File: config.mk
export PLATFORM = asap7
export DESIGN_NAME = wic_multi
export DESIGN_NICKNAME = d
export VERILOG_FILES = /design/src/rtl/wic_multi.sv
export SDC_FILE = /design/constraint.sdc
export NUM_CORES = 1
export LEC_CHECK = 0
export ABC_AREA = 0
export BUFFER_PORTS_ARGS = -buffer_cell BUFx2_ASAP7_75t_R
export CORE_MARGIN = 1
export CORE_UTILIZATION = 45
export CORNER = BC
export DETAILED_ROUTE_END_ITERATION = 16
export GPL_TIMING_DRIVEN = 0
export HOLD_SLACK_MARGIN = 6.0
export MAX_ROUTING_LAYER = M5
export PLACE_DENSITY = 0.73
export SKIP_LAST_GASP = 1
export SLEW_MARGIN = 5
export SYNTH_ARGS = -nofsm -noshare
export SYNTH_HDL_FRONTEND = slang
export SYNTH_SLANG_ARGS = --single-unit
File: constraint.sdc
# times in ps, capacitances in fF
create_clock -name wic_clk -period 250 [get_ports wic_clk]
set_clock_uncertainty 15 [all_clocks]
set_input_delay 37.5 -clock wic_clk [delete_from_list [all_inputs] [get_ports wic_clk]]
set_output_delay 37.5 -clock wic_clk [all_outputs]
set_load 1 [all_outputs]
File: src/rtl/wic_multi.sv
// Multi-channel wake-up interrupt controller: per-channel trigger/enable/pending plus
// a req/ack handshake to the power controller. Optional macro WIC_INPUT_SYNC_EN adds a 2-flop int_vld synchroniser.
module wic_multi_ch (
  input  logic wic_clk,
  input  logic pad_cpu_rst_b,
  input  logic vld,
  input  logic cfg,
  input  logic int_exit,
  input  logic sel,
  input  logic awake_enable,
  input  logic awake_disable,
  input  logic clr,
  output logic pending,
  output logic awake_en
);
  logic vld_ff;

  always_ff @(posedge wic_clk or negedge pad_cpu_rst_b) begin
    if (!pad_cpu_rst_b) begin
      vld_ff   <= 1'b0;
      pending  <= 1'b0;
      awake_en <= 1'b0;
    end else begin
      vld_ff <= vld;
      if (awake_enable && sel)       awake_en <= 1'b1;
      else if (awake_disable && sel) awake_en <= 1'b0;
      // Pulse mode: set beats clear so an edge landing with a clear is never dropped.
      if (!cfg)                pending <= vld && int_exit;
      else if (vld && !vld_ff) pending <= 1'b1;
      else if (clr)            pending <= 1'b0;
    end
  end
endmodule

module wic_multi #(
  parameter int INT_NUM = 32,
  parameter int ID_W    = 5
) (
  input  logic               wic_clk,
  input  logic               pad_cpu_rst_b,
  input  logic [INT_NUM-1:0] int_vld,
  input  logic [INT_NUM-1:0] int_cfg,
  input  logic               int_exit,
  input  logic [INT_NUM-1:0] awake_data,
  input  logic               awake_enable,
  input  logic               awake_disable,
  input  logic [INT_NUM-1:0] pending_clr,
  input  logic               wakeup_ack,
  output logic [INT_NUM-1:0] int_pending,
  output logic [INT_NUM-1:0] wic_awake_en,
  output logic               wakeup_req,
  output logic [ID_W-1:0]    wakeup_id
);
  typedef enum logic [1:0] {S_IDLE, S_REQ, S_WAIT} state_t;

  state_t             state;
  logic [INT_NUM-1:0] vld_use;
  logic [INT_NUM-1:0] wake_vec;
  logic [ID_W-1:0]    lo_id;

`ifdef WIC_INPUT_SYNC_EN
  logic [INT_NUM-1:0] vld_s1, vld_s2;
  always_ff @(posedge wic_clk or negedge pad_cpu_rst_b) begin
    if (!pad_cpu_rst_b) begin
      vld_s1 <= '0;
      vld_s2 <= '0;
    end else begin
      vld_s1 <= int_vld;
      vld_s2 <= vld_s1;
    end
  end
  assign vld_use = vld_s2;
`else
  assign vld_use = int_vld;
`endif

  for (genvar g = 0; g < INT_NUM; g++) begin : g_ch
    wic_multi_ch u_ch (
      .wic_clk       (wic_clk),
      .pad_cpu_rst_b (pad_cpu_rst_b),
      .vld           (vld_use[g]),
      .cfg           (int_cfg[g]),
      .int_exit      (int_exit),
      .sel           (awake_data[g]),
      .awake_enable  (awake_enable),
      .awake_disable (awake_disable),
      .clr           (pending_clr[g]),
      .pending       (int_pending[g]),
      .awake_en      (wic_awake_en[g])
    );
  end

  assign wake_vec = int_pending & wic_awake_en;

  // Descending scan so the lowest set index is the last one written.
  always_comb begin
    lo_id = '0;
    for (int i = INT_NUM - 1; i >= 0; i--)
      if (wake_vec[i]) lo_id = ID_W'(i);
  end

  always_ff @(posedge wic_clk or negedge pad_cpu_rst_b) begin
    if (!pad_cpu_rst_b) begin
      state      <= S_IDLE;
      wakeup_req <= 1'b0;
      wakeup_id  <= '0;
    end else begin
      case (state)
        S_IDLE: if (|wake_vec) begin
          wakeup_id  <= lo_id;
          wakeup_req <= 1'b1;
          state      <= S_REQ;
        end
        S_REQ: if (wakeup_ack) begin
          wakeup_req <= 1'b0;
          state      <= S_WAIT;
        end
        S_WAIT: if (!wakeup_ack) state <= S_IDLE;
        default: begin
          wakeup_req <= 1'b0;
          state      <= S_IDLE;
        end
      endcase
    end
  end
endmodule

File: asap7_excerpts/config.mk
# Some lines of asap7/config.mk
# A value set with ?= is a default, which the design's own settings replace.
export DONT_USE_CELLS          = *x1p*_ASAP7* *xp*_ASAP7*
export DONT_USE_CELLS          += SDF* ICG*
export IO_PLACER_H             ?= M4
export IO_PLACER_V             ?= M5
export PLACE_DENSITY ?= 0.60
export MIN_ROUTING_LAYER       ?= M2
export MIN_CLK_ROUTING_LAYER   ?= M4
export MAX_ROUTING_LAYER       ?= M7
File: asap7_excerpts/tech.lef
# Some lines of asap7/lef/asap7_tech_1x_201209.lef
LAYER M1
  TYPE ROUTING ;
  DIRECTION VERTICAL ;
  PITCH 0.036 ;
  WIDTH 0.018 ;
END M1
LAYER M2
  TYPE ROUTING ;
  DIRECTION HORIZONTAL ;
  WIDTH 0.018 ;
  PITCH 0.045 0.036 ;
END M2
LAYER M3
  TYPE ROUTING ;
  DIRECTION VERTICAL ;
  PITCH 0.036 ;
  WIDTH 0.018 ;
END M3
LAYER M4
  TYPE ROUTING ;
  DIRECTION HORIZONTAL ;
  PITCH 0.048 ;
  WIDTH 0.024 ;
END M4
LAYER M5
  TYPE ROUTING ;
  DIRECTION VERTICAL ;
  PITCH 0.048 ;
  WIDTH 0.024 ;
END M5
LAYER M6
  TYPE ROUTING ;
  DIRECTION HORIZONTAL ;
  PITCH 0.064 ;
  WIDTH 0.032 ;
END M6
LAYER M7
  TYPE ROUTING ;
  DIRECTION VERTICAL ;
  PITCH 0.064 ;
  WIDTH 0.032 ;
  TYPE ROUTING ;
  DIRECTION VERTICAL ;
END M7
# Some lines of asap7/lef/asap7sc7p5t_28_R_1x_220121a.lef
SITE asap7sc7p5t
  CLASS CORE ;
  SIZE 0.054 BY 0.270 ;
END asap7sc7p5t
File: asap7_excerpts/setRC.tcl
# Some lines of asap7/setRC.tcl
# kohm/um and fF/um, for estimates until the routed wires are extracted.
set_layer_rc -layer M2 -resistance 4.62311E-02 -capacitance 1.84542E-01
set_layer_rc -layer M3 -resistance 3.63251E-02 -capacitance 1.53955E-01
set_layer_rc -layer M4 -resistance 2.03083E-02 -capacitance 1.89434E-01
set_layer_rc -layer M5 -resistance 1.93005E-02 -capacitance 1.71593E-01
set_layer_rc -layer M6 -resistance 1.18619E-02 -capacitance 1.76146E-01
set_layer_rc -layer M7 -resistance 1.25311E-02 -capacitance 1.47030E-01
set_wire_rc -signal -resistance 3.23151E-02 -capacitance 1.73323E-01
set_wire_rc -clock -resistance 5.13971E-02 -capacitance 1.44549E-01
File: asap7_excerpts/cells.lib
/* Parts of the Liberty data used for synthesis and timing (excerpt, values as in the source). It
   holds, for a selection of cell families, the type with the most total area after synthesis of run
   1. Some cells of the worst setup path after synthesis of run 1 are included. Delay tables are
   given for some arcs of that path, cut to the rows and columns near its slews and loads. Of an
   arc's conditions, only those that set its delay on the path are kept. Further tables are
   examples, with their first few index points only. Units and nominal conditions, the same in each
   file, are given once. Other cells, attributes and tables are omitted. */
/* asap7/lib/NLDM/asap7sc7p5t_AO_RVT_FF_nldm_211120.lib.gz */
library (asap7sc7p5t_AO_RVT_FF_nldm_211120) {
  delay_model : table_lookup;
  capacitive_load_unit (1,ff);
  leakage_power_unit : "1pW";
  time_unit : "1ps";
  voltage_unit : "1V";
  nom_temperature : 0;
  nom_voltage : 0.77;
  operating_conditions (PVT_0P77V_0C) {
    process : 1;
    temperature : 0;
    voltage : 0.77;
  }
  lu_table_template (delay_template_7x7_x1) {
    variable_1 : input_net_transition;
    variable_2 : total_output_net_capacitance;
  }
  power_lut_template (power_template_7x7_x1) {
    variable_1 : input_transition_time;
    variable_2 : total_output_net_capacitance;
  }
  cell (AO21x1_ASAP7_75t_R) {
    area : 0.08748;
    leakage_power () {
      value : 82.0151;
    }
    pin (Y) {
      direction : output;
      function : "(A1 * A2) + (B)";
      timing () {
        related_pin : "A2";
        timing_sense : positive_unate;
        timing_type : combinational;
        cell_fall (delay_template_7x7_x1) {
          index_1 ("5, 10");
          index_2 ("0.72, 1.44");
          values ( \
            "13.5205, 15.6911", \
            "14.8948, 17.0571" \
          );
        }
      }
      internal_power () {
        related_pin : "B";
        when : "(!A1 * !A2)";
        rise_power (power_template_7x7_x1) {
          index_1 ("5, 10");
          index_2 ("0.72, 1.44, 2.88");
          values ( \
            "0.124563, 0.130423, 0.135505", \
            "0.118582, 0.123404, 0.128664" \
          );
        }
      }
    }
    pin (A1) {
      direction : input;
      capacitance : 0.620008;
    }
    pin (A2) {
      direction : input;
      capacitance : 0.634173;
    }
    pin (B) {
      direction : input;
      capacitance : 0.634463;
    }
  }
  cell (AO32x1_ASAP7_75t_R) {
    area : 0.11664;
    pin (Y) {
      direction : output;
      function : "(A1 * A2 * A3) + (B1 * B2)";
      timing () {
        related_pin : "B2";
        timing_sense : positive_unate;
        timing_type : combinational;
        when : "(A1 * A2 * !A3 * B1)";
        cell_fall (delay_template_7x7_x1) {
          index_1 ("5, 10, 20");
          index_2 ("0.72, 1.44");
          values ( \
            "20.9491, 23.4262", \
            "22.3644, 24.8512", \
            "25.5046, 27.9711" \
          );
        }
      }
    }
    pin (A1) {
      direction : input;
      capacitance : 0.555933;
    }
    pin (A2) {
      direction : input;
      capacitance : 0.469737;
    }
    pin (A3) {
      direction : input;
      capacitance : 0.517448;
    }
    pin (B1) {
      direction : input;
      capacitance : 0.485909;
    }
    pin (B2) {
      direction : input;
      capacitance : 0.443089;
    }
  }
}
/* asap7/lib/NLDM/asap7sc7p5t_INVBUF_RVT_FF_nldm_220122.lib.gz */
library (asap7sc7p5t_INVBUF_RVT_FF_nldm_211120) {
  cell (BUFx2_ASAP7_75t_R) {
    area : 0.0729;
    leakage_power () {
      value : 86.9786;
    }
    pin (Y) {
      direction : output;
      function : "A";
    }
    pin (A) {
      direction : input;
      capacitance : 0.577042;
    }
  }
  cell (INVx1_ASAP7_75t_R) {
    area : 0.04374;
    leakage_power () {
      value : 32.6162;
    }
    pin (Y) {
      direction : output;
      function : "!A";
    }
    pin (A) {
      direction : input;
      capacitance : 0.683716;
    }
  }
}
/* asap7/lib/NLDM/asap7sc7p5t_OA_RVT_FF_nldm_211120.lib.gz */
library (asap7sc7p5t_OA_RVT_FF_nldm_211120) {
  lu_table_template (delay_template_7x7_x1) {
    variable_1 : input_net_transition;
    variable_2 : total_output_net_capacitance;
  }
  cell (OA222x2_ASAP7_75t_R) {
    area : 0.17496;
    pin (Y) {
      direction : output;
      function : "(A1 * B1 * C1) + (A1 * B1 * C2) + (A1 * B2 * C1) + (A1 * B2 * C2) + (A2 * B1 * C1) + (A2 * B1 * C2) + (A2 * B2 * C1) + (A2 * B2 * C2)";
      timing () {
        related_pin : "B2";
        timing_sense : positive_unate;
        timing_type : combinational;
        when : "(!A1 * A2 * !B1 * !C1 * C2)";
        cell_rise (delay_template_7x7_x1) {
          index_1 ("5, 10, 20");
          index_2 ("1.44, 2.88");
          values ( \
            "25.6116, 28.6975", \
            "26.6668, 29.7375", \
            "28.7636, 31.8453" \
          );
        }
      }
    }
    pin (A1) {
      direction : input;
      capacitance : 0.652848;
    }
    pin (A2) {
      direction : input;
      capacitance : 0.609361;
    }
    pin (B1) {
      direction : input;
      capacitance : 0.608128;
    }
    pin (B2) {
      direction : input;
      capacitance : 0.56258;
    }
    pin (C1) {
      direction : input;
      capacitance : 0.611638;
    }
    pin (C2) {
      direction : input;
      capacitance : 0.578249;
    }
  }
  cell (OA22x2_ASAP7_75t_R) {
    area : 0.1458;
    pin (Y) {
      direction : output;
      function : "(A1 * B1) + (A1 * B2) + (A2 * B1) + (A2 * B2)";
      timing () {
        related_pin : "A1";
        timing_sense : positive_unate;
        timing_type : combinational;
        when : "(!A2 * B1 * !B2)";
        cell_rise (delay_template_7x7_x1) {
          index_1 ("10, 20, 40, 80");
          index_2 ("1.44, 2.88");
          values ( \
            "18.1024, 20.6611", \
            "21.1577, 23.6848", \
            "25.552, 28.141", \
            "31.3599, 34.0169" \
          );
        }
      }
    }
    pin (A1) {
      direction : input;
      capacitance : 0.610814;
    }
    pin (A2) {
      direction : input;
      capacitance : 0.649591;
    }
    pin (B1) {
      direction : input;
      capacitance : 0.563203;
    }
    pin (B2) {
      direction : input;
      capacitance : 0.618206;
    }
  }
  cell (OAI21x1_ASAP7_75t_R) {
    area : 0.11664;
    pin (Y) {
      direction : output;
      function : "(!A1 * !A2) + (!B)";
      timing () {
        related_pin : "A2";
        timing_sense : negative_unate;
        timing_type : combinational;
        cell_fall (delay_template_7x7_x1) {
          index_1 ("10, 20");
          index_2 ("0.72, 1.44, 2.88");
          values ( \
            "7.03989, 8.62288, 11.5487", \
            "8.36556, 10.1542, 13.3661" \
          );
        }
      }
    }
    pin (A1) {
      direction : input;
      capacitance : 1.23921;
    }
    pin (A2) {
      direction : input;
      capacitance : 1.07892;
    }
    pin (B) {
      direction : input;
      capacitance : 1.37889;
    }
  }
}
/* asap7/lib/NLDM/asap7sc7p5t_SIMPLE_RVT_FF_nldm_211120.lib.gz */
library (asap7sc7p5t_SIMPLE_RVT_FF_nldm_250407) {
  cell (AND2x2_ASAP7_75t_R) {
    area : 0.08748;
    cell_leakage_power : 91.3895;
    leakage_power () {
      value : 91.3895;
    }
    pin (Y) {
      direction : output;
      function : "(A * B)";
    }
    pin (A) {
      direction : input;
      capacitance : 0.565527;
    }
    pin (B) {
      direction : input;
      capacitance : 0.577011;
    }
  }
}
/* asap7/lib/NLDM/asap7sc7p5t_SEQ_RVT_FF_nldm_220123.lib */
library (asap7sc7p5t_SEQ_RVT_FF_nldm_220123) {
  lu_table_template (delay_template_7x7) {
    variable_1 : input_net_transition;
    variable_2 : total_output_net_capacitance;
  }
  power_lut_template (passive_power_template_7x1) {
    variable_1 : input_transition_time;
  }
  cell (DFFASRHQNx1_ASAP7_75t_R) {
    area : 0.37908;
    leakage_power () {
      value : 190.671;
    }
    pin (QN) {
      direction : output;
      function : "IQN";
      timing () {
        related_pin : "CLK";
        timing_sense : non_unate;
        timing_type : rising_edge;
        cell_rise (delay_template_7x7) {
          index_1 ("5, 10");
          index_2 ("2.88, 5.76, 11.52");
          values ( \
            "46.3054, 55.9834, 72.4464", \
            "47.8334, 57.5094, 74.0094" \
          );
        }
      }
    }
    pin (CLK) {
      direction : input;
      capacitance : 0.503152;
      internal_power () {
        when : "(!D * !RESETN * !SETN * !QN)";
        rise_power (passive_power_template_7x1) {
          index_1 ("5, 10, 20");
          values ( \
            "0.3345, 0.32966, 0.324972" \
          );
        }
      }
    }
    pin (D) {
      direction : input;
      capacitance : 0.623429;
    }
    pin (RESETN) {
      direction : input;
      capacitance : 0.802909;
    }
    pin (SETN) {
      direction : input;
      capacitance : 1.16446;
    }
    ff (IQN,IQNN) {
      clear : "!SETN";
      clocked_on : "CLK";
      next_state : "!D";
      preset : "!RESETN";
    }
  }
}
; The excerpt's cells in the synthesized netlist of run 1
[synth_cell_usage]
columns = cell, count, area_um2
row1 = DFFASRHQNx1, 104, 39.424
row2 = AO21x1, 80, 6.998
row3 = INVx1, 140, 6.124
row4 = BUFx2, 74, 5.395
row5 = AO32x1, 37, 4.316
row6 = AND2x2, 35, 3.062
row7 = OA222x2, 4, 0.700
row8 = OAI21x1, 4, 0.467
row9 = OA22x2, 3, 0.437
row10 = types not in the excerpt (17), 88, 10.046
row11 = all cells, 569, 76.968

; Worst setup path after synthesis of run 1, arc by arc
; Ideal clock, no wire load.
[synth_path_start]
path_kind = register -> register
launch_clk_at_ps = 0.0
[synth_arcs]
columns = cell, pins, edge_in_out, input_slew_ps, fanout, load_fF, arc_delay_ps
row1 = DFFASRHQNx1, CLK -> QN, rise -> rise, 0.0, 4, 3.58, 47.1
row2 = OA22x2, A1 -> Y, rise -> rise, 31.4, 3, 2.34, 25.3
row3 = OA222x2, C1 -> Y, rise -> rise, 11.7, 1, 0.56, 24.5
row4 = OA222x2, B2 -> Y, rise -> rise, 8.7, 1, 0.58, 24.5
row5 = OA222x2, C2 -> Y, rise -> rise, 8.7, 1, 1.08, 26.0
row6 = OAI21x1, A2 -> Y, rise -> fall, 10.3, 1, 0.63, 6.9
row7 = AO21x1, A2 -> Y, fall -> fall, 9.4, 1, 0.57, 14.3
row8 = AO221x1, B1 -> Y, fall -> fall, 6.5, 1, 0.44, 18.3
row9 = AO32x1, B2 -> Y, fall -> fall, 7.4, 1, 0.62, 21.3
[synth_path_end]
t_arrival_ps = 208.3
required_ps = 229.3
path_slack_ps = 20.9

==> flow_summary_export.csv, run 1 <==
group,metric,value,unit
die,die_x,15.08,um
hold_path,hold_path.startpoint,"int_vld[25]",
placement,dp_hpwl,1492,um
die,die_area,227.3,sq um
timing,tightest_slew,119.3,ps
clock_tree,clk_path_buf_depth,2,
power_and_ir_drop,p_leak,57.96,nW
synth,netlist_area,76.97,sq um
die,core-area,168.7,sq um
route,drc,0,
route,route.m4.wl,239,um
clock_tree,clock_sinks,104,
placement,gp_congestion,0.6190,
die,die_h,15.08,um
setup_path,required,272,ps
timing,relSlewSlack,62.72,%
power_and_ir_drop,power-per-cell-area,13370,nW/um^2
clock_tree,cts-resized-gates,0,
timing,period_minus_slack,245.7,ps
route,drtIter0Drc,138,
setup_path,startpoint,"g_ch[31].u_ch.awake_en$_DFFE_PN0P_",
job,maxCapViolations,0,
timing,slew_viol_final,0,
die,rows,48,
route,wl,2377,um
setup_path,crit_path_end_kind,"flop",
global_route,grt_overflow,0,
global_route,grt_start_max_net_pins,57,
timing,hold_violations,0,
cells_and_area,stdcell_area,125.8,sq um
hold_path,min_path_type,"primary input to flop",
die,initial_core_util,45.63,%
global_route,track_usage,14.92,%
route,route.vias.total,7875,
cells_and_area,nets,1356,
timing,setup_viol,0,
synth,synth-seq-cells,104,
synth,syn_inst,569,
clock_tree,ctsRootBufferMaster,"BUFx4",
setup_path,timing.rr.start,"g_ch[31].u_ch.awake_en$_DFFE_PN0P_",
synth,ys_seq_area_share,51.22,%
synth,synth.distinct_cells,26,
clock_tree,clock_latency,50,ps
route,vias_per_cell,5.952,
route,first_pass_iters,4,
timing,hold-worst-slack,7.320,ps
synth,synth.avg_cell_area,0.1353,sq um
setup_path,worstSetupPathType,"flop to flop",
timing,fin_crit_sh,98.29,%
outcome,outcome,"finished, final reports clean",
setup_path,cp.arrival,267,ps
route,wire_per_inst,1.797,um
route,final_antenna_net_count,0,
clock_tree,tritoncts,"done",
cells_and_area,diodes,0,
cells_and_area,drive_gt1_share,56.56,%
die,io_pins,204,
synth,synth_area_leader_cell,"DFFASRHQNx1",
global_route,grt_pass1_vias,6984,
setup_path,worstSetupStartpointType,"flop",
setup_path,path_max_fanout,4,
clock_tree,cts_max_level,3,
placement,io_buffer_count,202,
clock_tree,path_clk_slew,22,ps
placement,place_area,99.65,sq um
cells_and_area,area_delta_synth_final,63.48,%
timing,clock.fmax,4070,MHz
synth,synth_area_leaders,"DFFASRHQNx1, AO21x1, INVx1",
route,dr_wl_m3,1240,um
synth,synth_top_area_share,51.22,%
clock_tree,cts_buffers,9,
power_and_ir_drop,max-vdd-ir-drop,5322,uV
synth,ys_warn_count,1,
global_route,grt_pass1_wl,3315,um
route,wl_m2,760,um
[cell usage in the layout, fill, tap and decap left out]
cell,Yosys,final
BUFx3,0,3
OR2x2,8,8
BUFx8,0,1
AO31x2,1,1
BUFx16f,0,2
DFFASRHQNx1,104,104
AOI21x1,36,36
INVx1,140,140
BUFx2,74,609
OA33x2,1,1
INVx4,0,2
BUFx4,0,9
NAND2x1,7,7
AOI221x1,3,3
AO21x1,80,80
OAI22x1,3,3
AOI211x1,1,1
OA21x2,4,4
OA22x2,3,3
AND2x2,35,35
TIEHIx1,1,104
OA222x2,4,4
OAI21x1,4,4
NOR2x1,6,6
AO22x1,1,1
OA211x2,8,8
AO221x1,2,2
BUFx12,0,1
INVx3,0,2
XOR2x2,1,1
OR3x1,2,2
AO32x1,37,37
AND3x1,3,3
[Yosys cell counts (all sizes together)]
cell,count
INV,140
DFFASRHQN,104
AO21,80
BUF,74
AO32,37
AOI21,36
AND2,35
OA211,8
OR2,8
NAND2,7
NOR2,6
OA21,4
OA222,4
OAI21,4
AND3,3
AOI221,3
OA22,3
OAI22,3
AO221,2
OR3,2
AO22,1
AO31,1
AOI211,1
OA33,1
TIEHI,1
XOR2,1
[per-layer routing]
metal / track usage, % / share of wire [%]
M5: 4.855 / 5.7
M7: - / 0
M3: 23.89 / 52
M6: - / 0
M4: 3.028 / 10
M2: 24.22 / 32
[where the power goes]
group | switching (W) | internal [W]
Clock | 0.000216 | 0.000146
Combinational | 0.000283 | 0.000378
Sequential | 0.0000665 | 0.000594
Total | 0.000566 | 0.00112
[flip-flops by register name, summed over array words and instances (netlist names)]
signal	flops
wakeup_id	5
g_ch.u_ch.vld_ff	32
state	2
g_ch.u_ch.awake_en	32
wakeup_req	1
g_ch.u_ch.pending	32
[worst max-delay path, cell delays in order, from the launching register on]
cell,delay (ps)
DFFASRHQNx1,54
OA22x2,30
OA222x2,26
OA222x2,22
OA222x2,23
OAI21x1,10
AO21x1,15
AO221x1,18
AO32x1,18
[area by class of cell]
cell class	instances	area, sq um
inverters	140	6.124
clock inverters	4	0.3208
plain buffers	74	5.395
flip-flops and latches	104	39.42
multi-input cells	250	25.98
well taps	96	2.799
clock buffers	12	1.400
repair buffers	539	39.83
fillers	792	42.84
tie cells	104	4.549
[repair_timing]
action,CTS,global route
setup buffers,0,2
hold endpoints to repair,155,79
setup endpoints to repair,0,1
hold buffers,198,135
[final timing paths]
kind / cells past startpoint / to / slack, ps
min reg2reg: 1 / wakeup_id[0]$_DFFE_PN0P_ / 25
max: 8 / wakeup_id[1]$_DFFE_PN0P_ / 4
min: 4 / g_ch[25].u_ch.vld_ff$_DFF_PN0_ / 7
max reg2reg: 8 / wakeup_id[1]$_DFFE_PN0P_ / 4
min in group asynchronous: 6 / g_ch[3].u_ch.vld_ff$_DFF_PN0_ / 18
max in group asynchronous: 8 / g_ch[17].u_ch.vld_ff$_DFF_PN0_ / 105
[logic make-up (layout without fill, tap and decap cells)]
kind of cell,count (synthesis),count (layout),synth area share [%]
buffers and inverters,214,769,14.96
AO/OA/AOI/OAI,188,188,26.61
flip-flops,104,104,51.22
AND/OR/NAND/NOR,61,61,6.933
other,1,104,0.05683
XOR/XNOR,1,1,0.2084
[per-stage QoR]
step | power [W] | setup TNS [ps] | std cells | worst slack [ps] | utilization (%)
global placement | 0.001195 | 0 | 970 | 8.552 | 58.70
finish | 0.001683 | 0 | 1323 | 4.273 | 74.60
CTS | 0.001624 | 0 | 1186 | 3.955 | 68.66
detailed placement | 0.001202 | 0 | 972 | 8.699 | 59.09
global route | 0.001735 | -0.6096 | 1323 | -0.6096 | 74.60
floorplan | 0.001018 | 0 | 672 | 20.95 | -
No activity file was read; power rests on OpenSTA's default activity.
==> run 2, diff against run 1 <==
--- a/config.mk
+++ b/config.mk
@@ -7,13 +7,13 @@
 export LEC_CHECK = 0
 export ABC_AREA = 0
 export BUFFER_PORTS_ARGS = -buffer_cell BUFx2_ASAP7_75t_R
+export CORE_ASPECT_RATIO = 1.5
 export CORE_MARGIN = 1
 export CORE_UTILIZATION = 45
 export CORNER = BC
 export DETAILED_ROUTE_END_ITERATION = 16
 export GPL_TIMING_DRIVEN = 0
 export HOLD_SLACK_MARGIN = 6.0
-export MAX_ROUTING_LAYER = M5
 export PLACE_DENSITY = 0.73
 export SKIP_LAST_GASP = 1
 export SLEW_MARGIN = 5
--- a/constraint.sdc
+++ b/constraint.sdc
@@ -3,4 +3,4 @@
 set_clock_uncertainty 15 [all_clocks]
 set_input_delay 37.5 -clock wic_clk [delete_from_list [all_inputs] [get_ports wic_clk]]
 set_output_delay 37.5 -clock wic_clk [all_outputs]
-set_load 1 [all_outputs]
+set_load 5 [all_outputs]
==> run 2 against run 1 <==
Final cell count is 1.6% higher; critical path type unchanged; non-clock buffer count down 1; register-to-register slack is essentially flat; count of clock-buffer cells in the layout did not move; critical path depth unchanged; maximum frequency increased by 0.10%; first-iteration DRC count grew 8.7%; sequential cell count unchanged.
==> flow_summary_export.csv, run 2 (synthesized netlist as in run 1, its figures left out) <==
group,metric,value,unit
die,io_pins,204,
cells_and_area,diodes,0,
setup_path,cp.arrival,276,ps
timing,hold-worst-slack,6.741,ps
timing,relSlewSlack,68.62,%
setup_path,worst_r2r_endpoint,"wakeup_id[1]$_DFFE_PN0P_",
cells_and_area,final_cell_mix,"BUFx2, INVx1, DFFASRHQNx1, TIEHIx1, AO21x1",
placement,place_area,99.98,sq um
timing,period_minus_slack,245.5,ps
global_route,grt_pass1_vias,7068,
clock_tree,tritoncts,"done",
cells_and_area,layoutNonFillerInstCount,1344,
setup_path,critical_path.max_stage_delay,54,ps
timing,tightest_slew,100.4,ps
outcome,outcome,"finished, final reports clean",
global_route,track_usage,11.33,%
setup_path,cpMaxStageDelayCell,"DFFASRHQNx1",
cells_and_area,regArea,39.42,sq um
clock_tree,clock_sinks,104,
route,route.vias.total,7768,
clock_tree,cts_max_level,3,
cells_and_area,drive_gt1_share,56.53,%
cells_and_area,stdcell_area,126.1,sq um
setup_path,timing.rr.start,"g_ch[30].u_ch.awake_en$_DFFE_PN0P_",
clock_tree,clock_latency,51,ps
setup_path,required,280,ps
setup_path,worstPathCellList,"OA22x2 > OA222x2 > OA222x2 > OA222x2 > OAI21x1 > AO21x1 > AO221x1 > AO32x1",
timing,rsz0062_at_grt,"false",
setup_path,critPathTopFamily,"compound AO/OA/AOI/OAI gates",
setup_path,cp.depth,8,
clock_tree,clk_path_buf_depth,2,
route,first_pass_iters,4,
die,core-area,169.5,sq um
job,maxCapViolations,0,
setup_path,critical_path.most_common_cell,"OA222x2",
timing,hold_violations,0,
die,initial_core_util,45.42,%
setup_path,critical_path.endpoint,"wakeup_id[1]$_DFFE_PN0P_",
route,final_antenna_net_count,0,
cells_and_area,multi_input_area,25.98,sq um
setup_path,worstSetupStartpointType,"flop",
clock_tree,ctsRootBufferMaster,"BUFx4",
route,wl,2419,um
placement,dp_hpwl,1551,um
global_route,grt_overflow,0,
timing,setup_viol,0,
cells_and_area,layout_commonest_cell,"BUFx2",
power_and_ir_drop,power-per-cell-area,13950,nW/um^2
cells_and_area,nets,1355,
setup_path,ff2ff_setup_slack,5,ps
power_and_ir_drop,max-vdd-ir-drop,8909,uV
cells_and_area,area_delta_synth_final,63.82,%
cells_and_area,post-route-util,74.40,%
route,drtIter0Drc,150,
hold_path,hold_path.startpoint,"awake_data[15]",
clock_tree,path_clk_slew,24,ps
route,drc,0,
global_route,grt_pass1_wl,3292,um
placement,gp_congestion,0.5583,
hold_path,min_path_type,"primary input to flop",
cells_and_area,fillCellCount,790,
die,die_area,228.4,sq um
setup_path,crit_path_end_kind,"flop",
global_route,grt_start_max_net_pins,56,
setup_path,worstSetupPathType,"flop to flop",
timing,slew_viol_final,0,
clock_tree,cts_buffers,9,
placement,dp_cells,993,
setup_path,startpoint,"g_ch[30].u_ch.awake_en$_DFFE_PN0P_",
hold_path,whs_path_depth,4,
cells_and_area,reg.largest.list,"g_ch.u_ch.awake_en (32), g_ch.u_ch.pending (32), g_ch.u_ch.vld_ff (32)",
timing,clock.fmax,4074,MHz
setup_path,r2r_cells,8,
route,vias_per_cell,5.780,
die,die_h,18.02,um
setup_path,path_max_fanout,4,
route,wire_per_inst,1.800,um
setup_path,path_buf_inv,0,
power_and_ir_drop,p_leak,57.56,nW
die,die_x,12.68,um
timing,fin_setup_tns,0,ps
die,rows,59,
timing,fin_crit_sh,98.19,%
placement,io_buffer_count,202,
-- run 2: changes by cell type in the layout (fill, tap and decap cells not counted) --
cell / before / now
BUFx12: 1 / 0
BUFx16f: 2 / 1
BUFx2: 609 / 610
BUFx3: 3 / 2
BUFx8: 1 / 2
INVx4: 2 / 1
INVx5: 0 / 1
-- run 2: worst min path at each step --
stage / slack, ps / to
6_report: 7 / g_ch[15].u_ch.awake_en$_DFFE_PN0P_
5_1_grt: 6 / g_ch[26].u_ch.awake_en$_DFFE_PN0P_
4_1_cts: -17 / g_ch[28].u_ch.awake_en$_DFFE_PN0P_
3_5_place_dp: 24 / g_ch[1].u_ch.vld_ff$_DFF_PN0_
3_3_place_gp: 24 / g_ch[1].u_ch.vld_ff$_DFF_PN0_
2_1_floorplan: 6 / g_ch[0].u_ch.awake_en$_DFFE_PN0P_
-- run 2: repair_timing --
item / CTS / global route
hold endpoints to repair: 148 / 123
setup buffers: 0 / 1
resized for setup: 0 / 0
setup endpoints to repair: 0 / 1
hold buffers: 205 / 129
-- run 2: routing by layer --
metal,wire [um],vias up,GRT usage [%]
M1,-,3004,-
M4,213,159,2.419
M7,0,-,0
M3,1331,554,26.53
M6,0,0,0
M5,182,0,5.797
M2,691,4051,20.18
-- run 2: final cells by class --
type,count,area share [%]
clock buffer,12,1.064
timing repair buffer,538,31.33
buffer,74,4.278
tap,118,2.729
clock inverter,4,0.2660
multi-input combinational,250,20.61
tie,104,3.608
sequential,104,31.27
inverter,140,4.857
-- run 2: power by group --
group / switching, W / leakage (nW) / internal (W)
Sequential: 0.0000650 / 12.2 / 0.000594
Combinational: 0.000368 / 44.1 / 0.000378
Clock: 0.000216 / 1.28 / 0.000138
Total: 0.000649 / 57.6 / 0.00111
-- run 2: tightest hold or removal path, stage by stage --
cell	delay [ps]
BUFx2	11
BUFx2	12
BUFx2	13
AO21x1	14
-- run 2: stage by stage --
stage / worst slack, ps / power (W)
floorplan: 20.95 / 0.001104
finish: 4.527 / 0.001759
detailed placement: 7.973 / 0.001286
global placement: 8.555 / 0.001282
CTS: 3.310 / 0.001703
global route: 1.550 / 0.001807
==> run 3, diff against run 2 <==
--- a/config.mk
+++ b/config.mk
@@ -6,7 +6,7 @@
 export NUM_CORES = 1
 export LEC_CHECK = 0
 export ABC_AREA = 0
-export BUFFER_PORTS_ARGS = -buffer_cell BUFx2_ASAP7_75t_R
+export BUFFER_PORTS_ARGS = -buffer_cell BUFx4_ASAP7_75t_R
 export CORE_ASPECT_RATIO = 1.5
 export CORE_MARGIN = 1
 export CORE_UTILIZATION = 45
==> run 3 against run 2 <==
The flow now finishes with violations (hold timing, slew limit); global-route usage grew 0.44 points; setup slack gained 0.95 ps; count of clock-buffer cells in the layout decreased by 1; via count is 0.42% lower; non-clock buffer count fell by 38; final cell count down 2.9%; critical path type unchanged; critical endpoint unchanged; largest power group unchanged.
==> flow_summary_export.csv, run 3 (synthesized netlist as in run 1, its figures left out) <==
group,metric,value,unit
cells_and_area,post-route-util,76.12,%
route,vias_per_cell,5.927,
setup_path,worstPathCellList,"OA22x2 > OA222x2 > OA222x2 > OA222x2 > OAI21x1 > AO21x1 > AO221x1 > AO32x1",
timing,relSlewSlack,-31.58,%
cells_and_area,final_cell_mix,"BUFx2, BUFx4, INVx1",
placement,dpl_worst_slack,8.515,ps
cells_and_area,reg.largest.list,"g_ch.u_ch.awake_en (32), g_ch.u_ch.pending (32), g_ch.u_ch.vld_ff (32)",
cells_and_area,diodes,0,
die,die_h,18.02,um
setup_path,path_max_fanout,4,
timing,worst_slack,5.480,ps
cells_and_area,layoutNonFillerInstCount,1305,
placement,dp_cells,992,
power_and_ir_drop,cell_internal_pwr,0.001178,W
clock_tree,tritoncts,"done",
cells_and_area,fillCellCount,734,
die,core-area,169.5,sq um
cells_and_area,layout_commonest_cell,"BUFx2",
route,drtIter0Drc,137,
power_and_ir_drop,power-per-cell-area,14140,nW/um^2
die,rows,59,
setup_path,cpMaxStageDelayCell,"DFFASRHQNx1",
cells_and_area,area_delta_synth_final,67.59,%
cells_and_area,nets,1317,
power_and_ir_drop,power_frac_comb,43.7,%
timing,setup_viol,0,
cells_and_area,multi_input_area,25.98,sq um
power_and_ir_drop,max-vdd-ir-drop,9393,uV
global_route,grt_overflow,0,
global_route,grt_pass1_vias,7156,
route,first_pass_iters,4,
route,wl,2377,um
setup_path,worstSetupStartpointType,"flop",
timing,slew_viol_final,77,
clock_tree,ctsRootBufferMaster,"BUFx4",
clock_tree,clk_path_buf_depth,2,
cells_and_area,regArea,39.42,sq um
outcome,outcome,"finished, violations left",
timing,hold_violations,4,
setup_path,path_buf_inv,0,
placement,io_buffer_count,202,
timing,fin_crit_sh,97.81,%
placement,dp_hpwl,1627,um
route,drc,0,
clock_tree,cts_buffers,9,
die,io_pins,204,
setup_path,cp.arrival,266,ps
timing,fin_setup_tns,0,ps
die,die_x,12.68,um
clock_tree,clock_latency,51,ps
power_and_ir_drop,p_leak,62.29,nW
setup_path,critical_path.max_stage_delay,54,ps
timing,period_minus_slack,244.5,ps
route,route.vias.total,7735,
timing,rsz0062_at_grt,"false",
job,maxCapViolations,0,
power_and_ir_drop,p_seq_share,36.3,%
clock_tree,path_clk_slew,25,ps
timing,hold-worst-slack,-19.21,ps
outcome,violations,"hold timing, slew limit",
die,die_area,228.4,sq um
setup_path,critPathTopFamily,"compound AO/OA/AOI/OAI gates",
global_route,grt_start_max_net_pins,105,
power_and_ir_drop,power_switching,0.0006458,W
hold_path,min_path_type,"primary input to async pin",
cells_and_area,drive_gt1_share,55.10,%
global_route,track_usage,11.77,%
clock_tree,cts_max_level,3,
die,initial_core_util,45.42,%
setup_path,worstSetupPathType,"flop to flop",
timing,clock.fmax,4090,MHz
route,final_antenna_net_count,0,
route,wire_per_inst,1.821,um
global_route,grt_pass1_wl,3422,um
setup_path,crit_path_end_kind,"flop",
timing,tightest_slew,421.1,ps
setup_path,critical_path.most_common_cell,"OA222x2",
power_and_ir_drop,p_clk_share,20.0,%
placement,gp_congestion,0.5513,
clock_tree,clock_sinks,104,
setup_path,required,271,ps
power_and_ir_drop,p_sw_share,35.41,%
-- run 3: cell types whose count changed in the layout (fill, tap and decap cells not counted), sizes merged --
cell,previous run,this run
BUF,624,585
-- run 3: area by class of cell --
cell class | count | area share [%]
buffer | 74 | 4.182
clock buffer | 11 | 1.074
clock inverter | 4 | 0.2487
inverter | 140 | 4.747
multi-input combinational | 250 | 20.14
sequential | 104 | 30.56
tap | 118 | 2.668
tie | 104 | 3.527
timing repair buffer | 500 | 32.85
-- run 3: path summary, 6_finish.rpt --
path                                                     to  slack (ps)                                from  cells past startpoint
setup reg to reg                   wakeup_id[1]$_DFFE_PN0P_           5  g_ch[31].u_ch.awake_en$_DFFE_PN0P_                      8
hold / removal               g_ch[21].u_ch.vld_ff$_DFF_PN0_         -19                       pad_cpu_rst_b                      2
setup / recovery                   wakeup_id[1]$_DFFE_PN0P_           5  g_ch[31].u_ch.awake_en$_DFFE_PN0P_                      8
max in group asynchronous          wakeup_id[3]$_DFFE_PN0P_         100                       pad_cpu_rst_b                      2
hold reg to reg                    wakeup_id[0]$_DFFE_PN0P_          24            wakeup_id[0]$_DFFE_PN0P_                      1
min in group wic_clk       g_ch[2].u_ch.pending$_DFFE_PN0P_           8                      pending_clr[2]                      4
-- run 3: power by group through the flow --
stage	registers, W	logic [W]	clock network (W)
6_report	0.000662	0.000797	0.000365
5_1_grt	0.000665	0.000825	0.000381
4_1_cts	0.000660	0.000754	0.000365
3_5_place_dp	0.000675	0.000678	0
3_3_place_gp	0.000674	0.000670	0
2_1_floorplan	0.000666	0.000439	0
-- run 3: worst register-to-register path, stage by stage, from the launching register on --
cell and delay [ps]:
DFFASRHQNx1 54, OA22x2 29, OA222x2 26, OA222x2 22, OA222x2 23, OAI21x1 10
AO21x1 15, AO221x1 18, AO32x1 18
-- run 3: stage by stage --
stage / power [W] / area, sq um
4_1_cts: 0.001780 / 122.0
3_5_place_dp: 0.001353 / 105.5
6_report: 0.001824 / 129.0
3_3_place_gp: 0.001344 / 105.5
2_1_floorplan: 0.001104 / 81.47
5_1_grt: 0.001871 / 129.0
-- run 3: repair_timing --
item / 4_1_cts / 5_1_grt
setup endpoints to repair: 0 / 1
resized for setup: 0 / 0
hold endpoints to repair: 99 / 94
hold buffers: 202 / 94
setup buffers: 0 / 2
-- run 3: per-layer routing --
metal,global-route usage [%],wire length (um)
M3,27.03,1315
M4,2.747,202
M6,0,0
M7,0,0
M2,21.89,710
M5,5.459,149
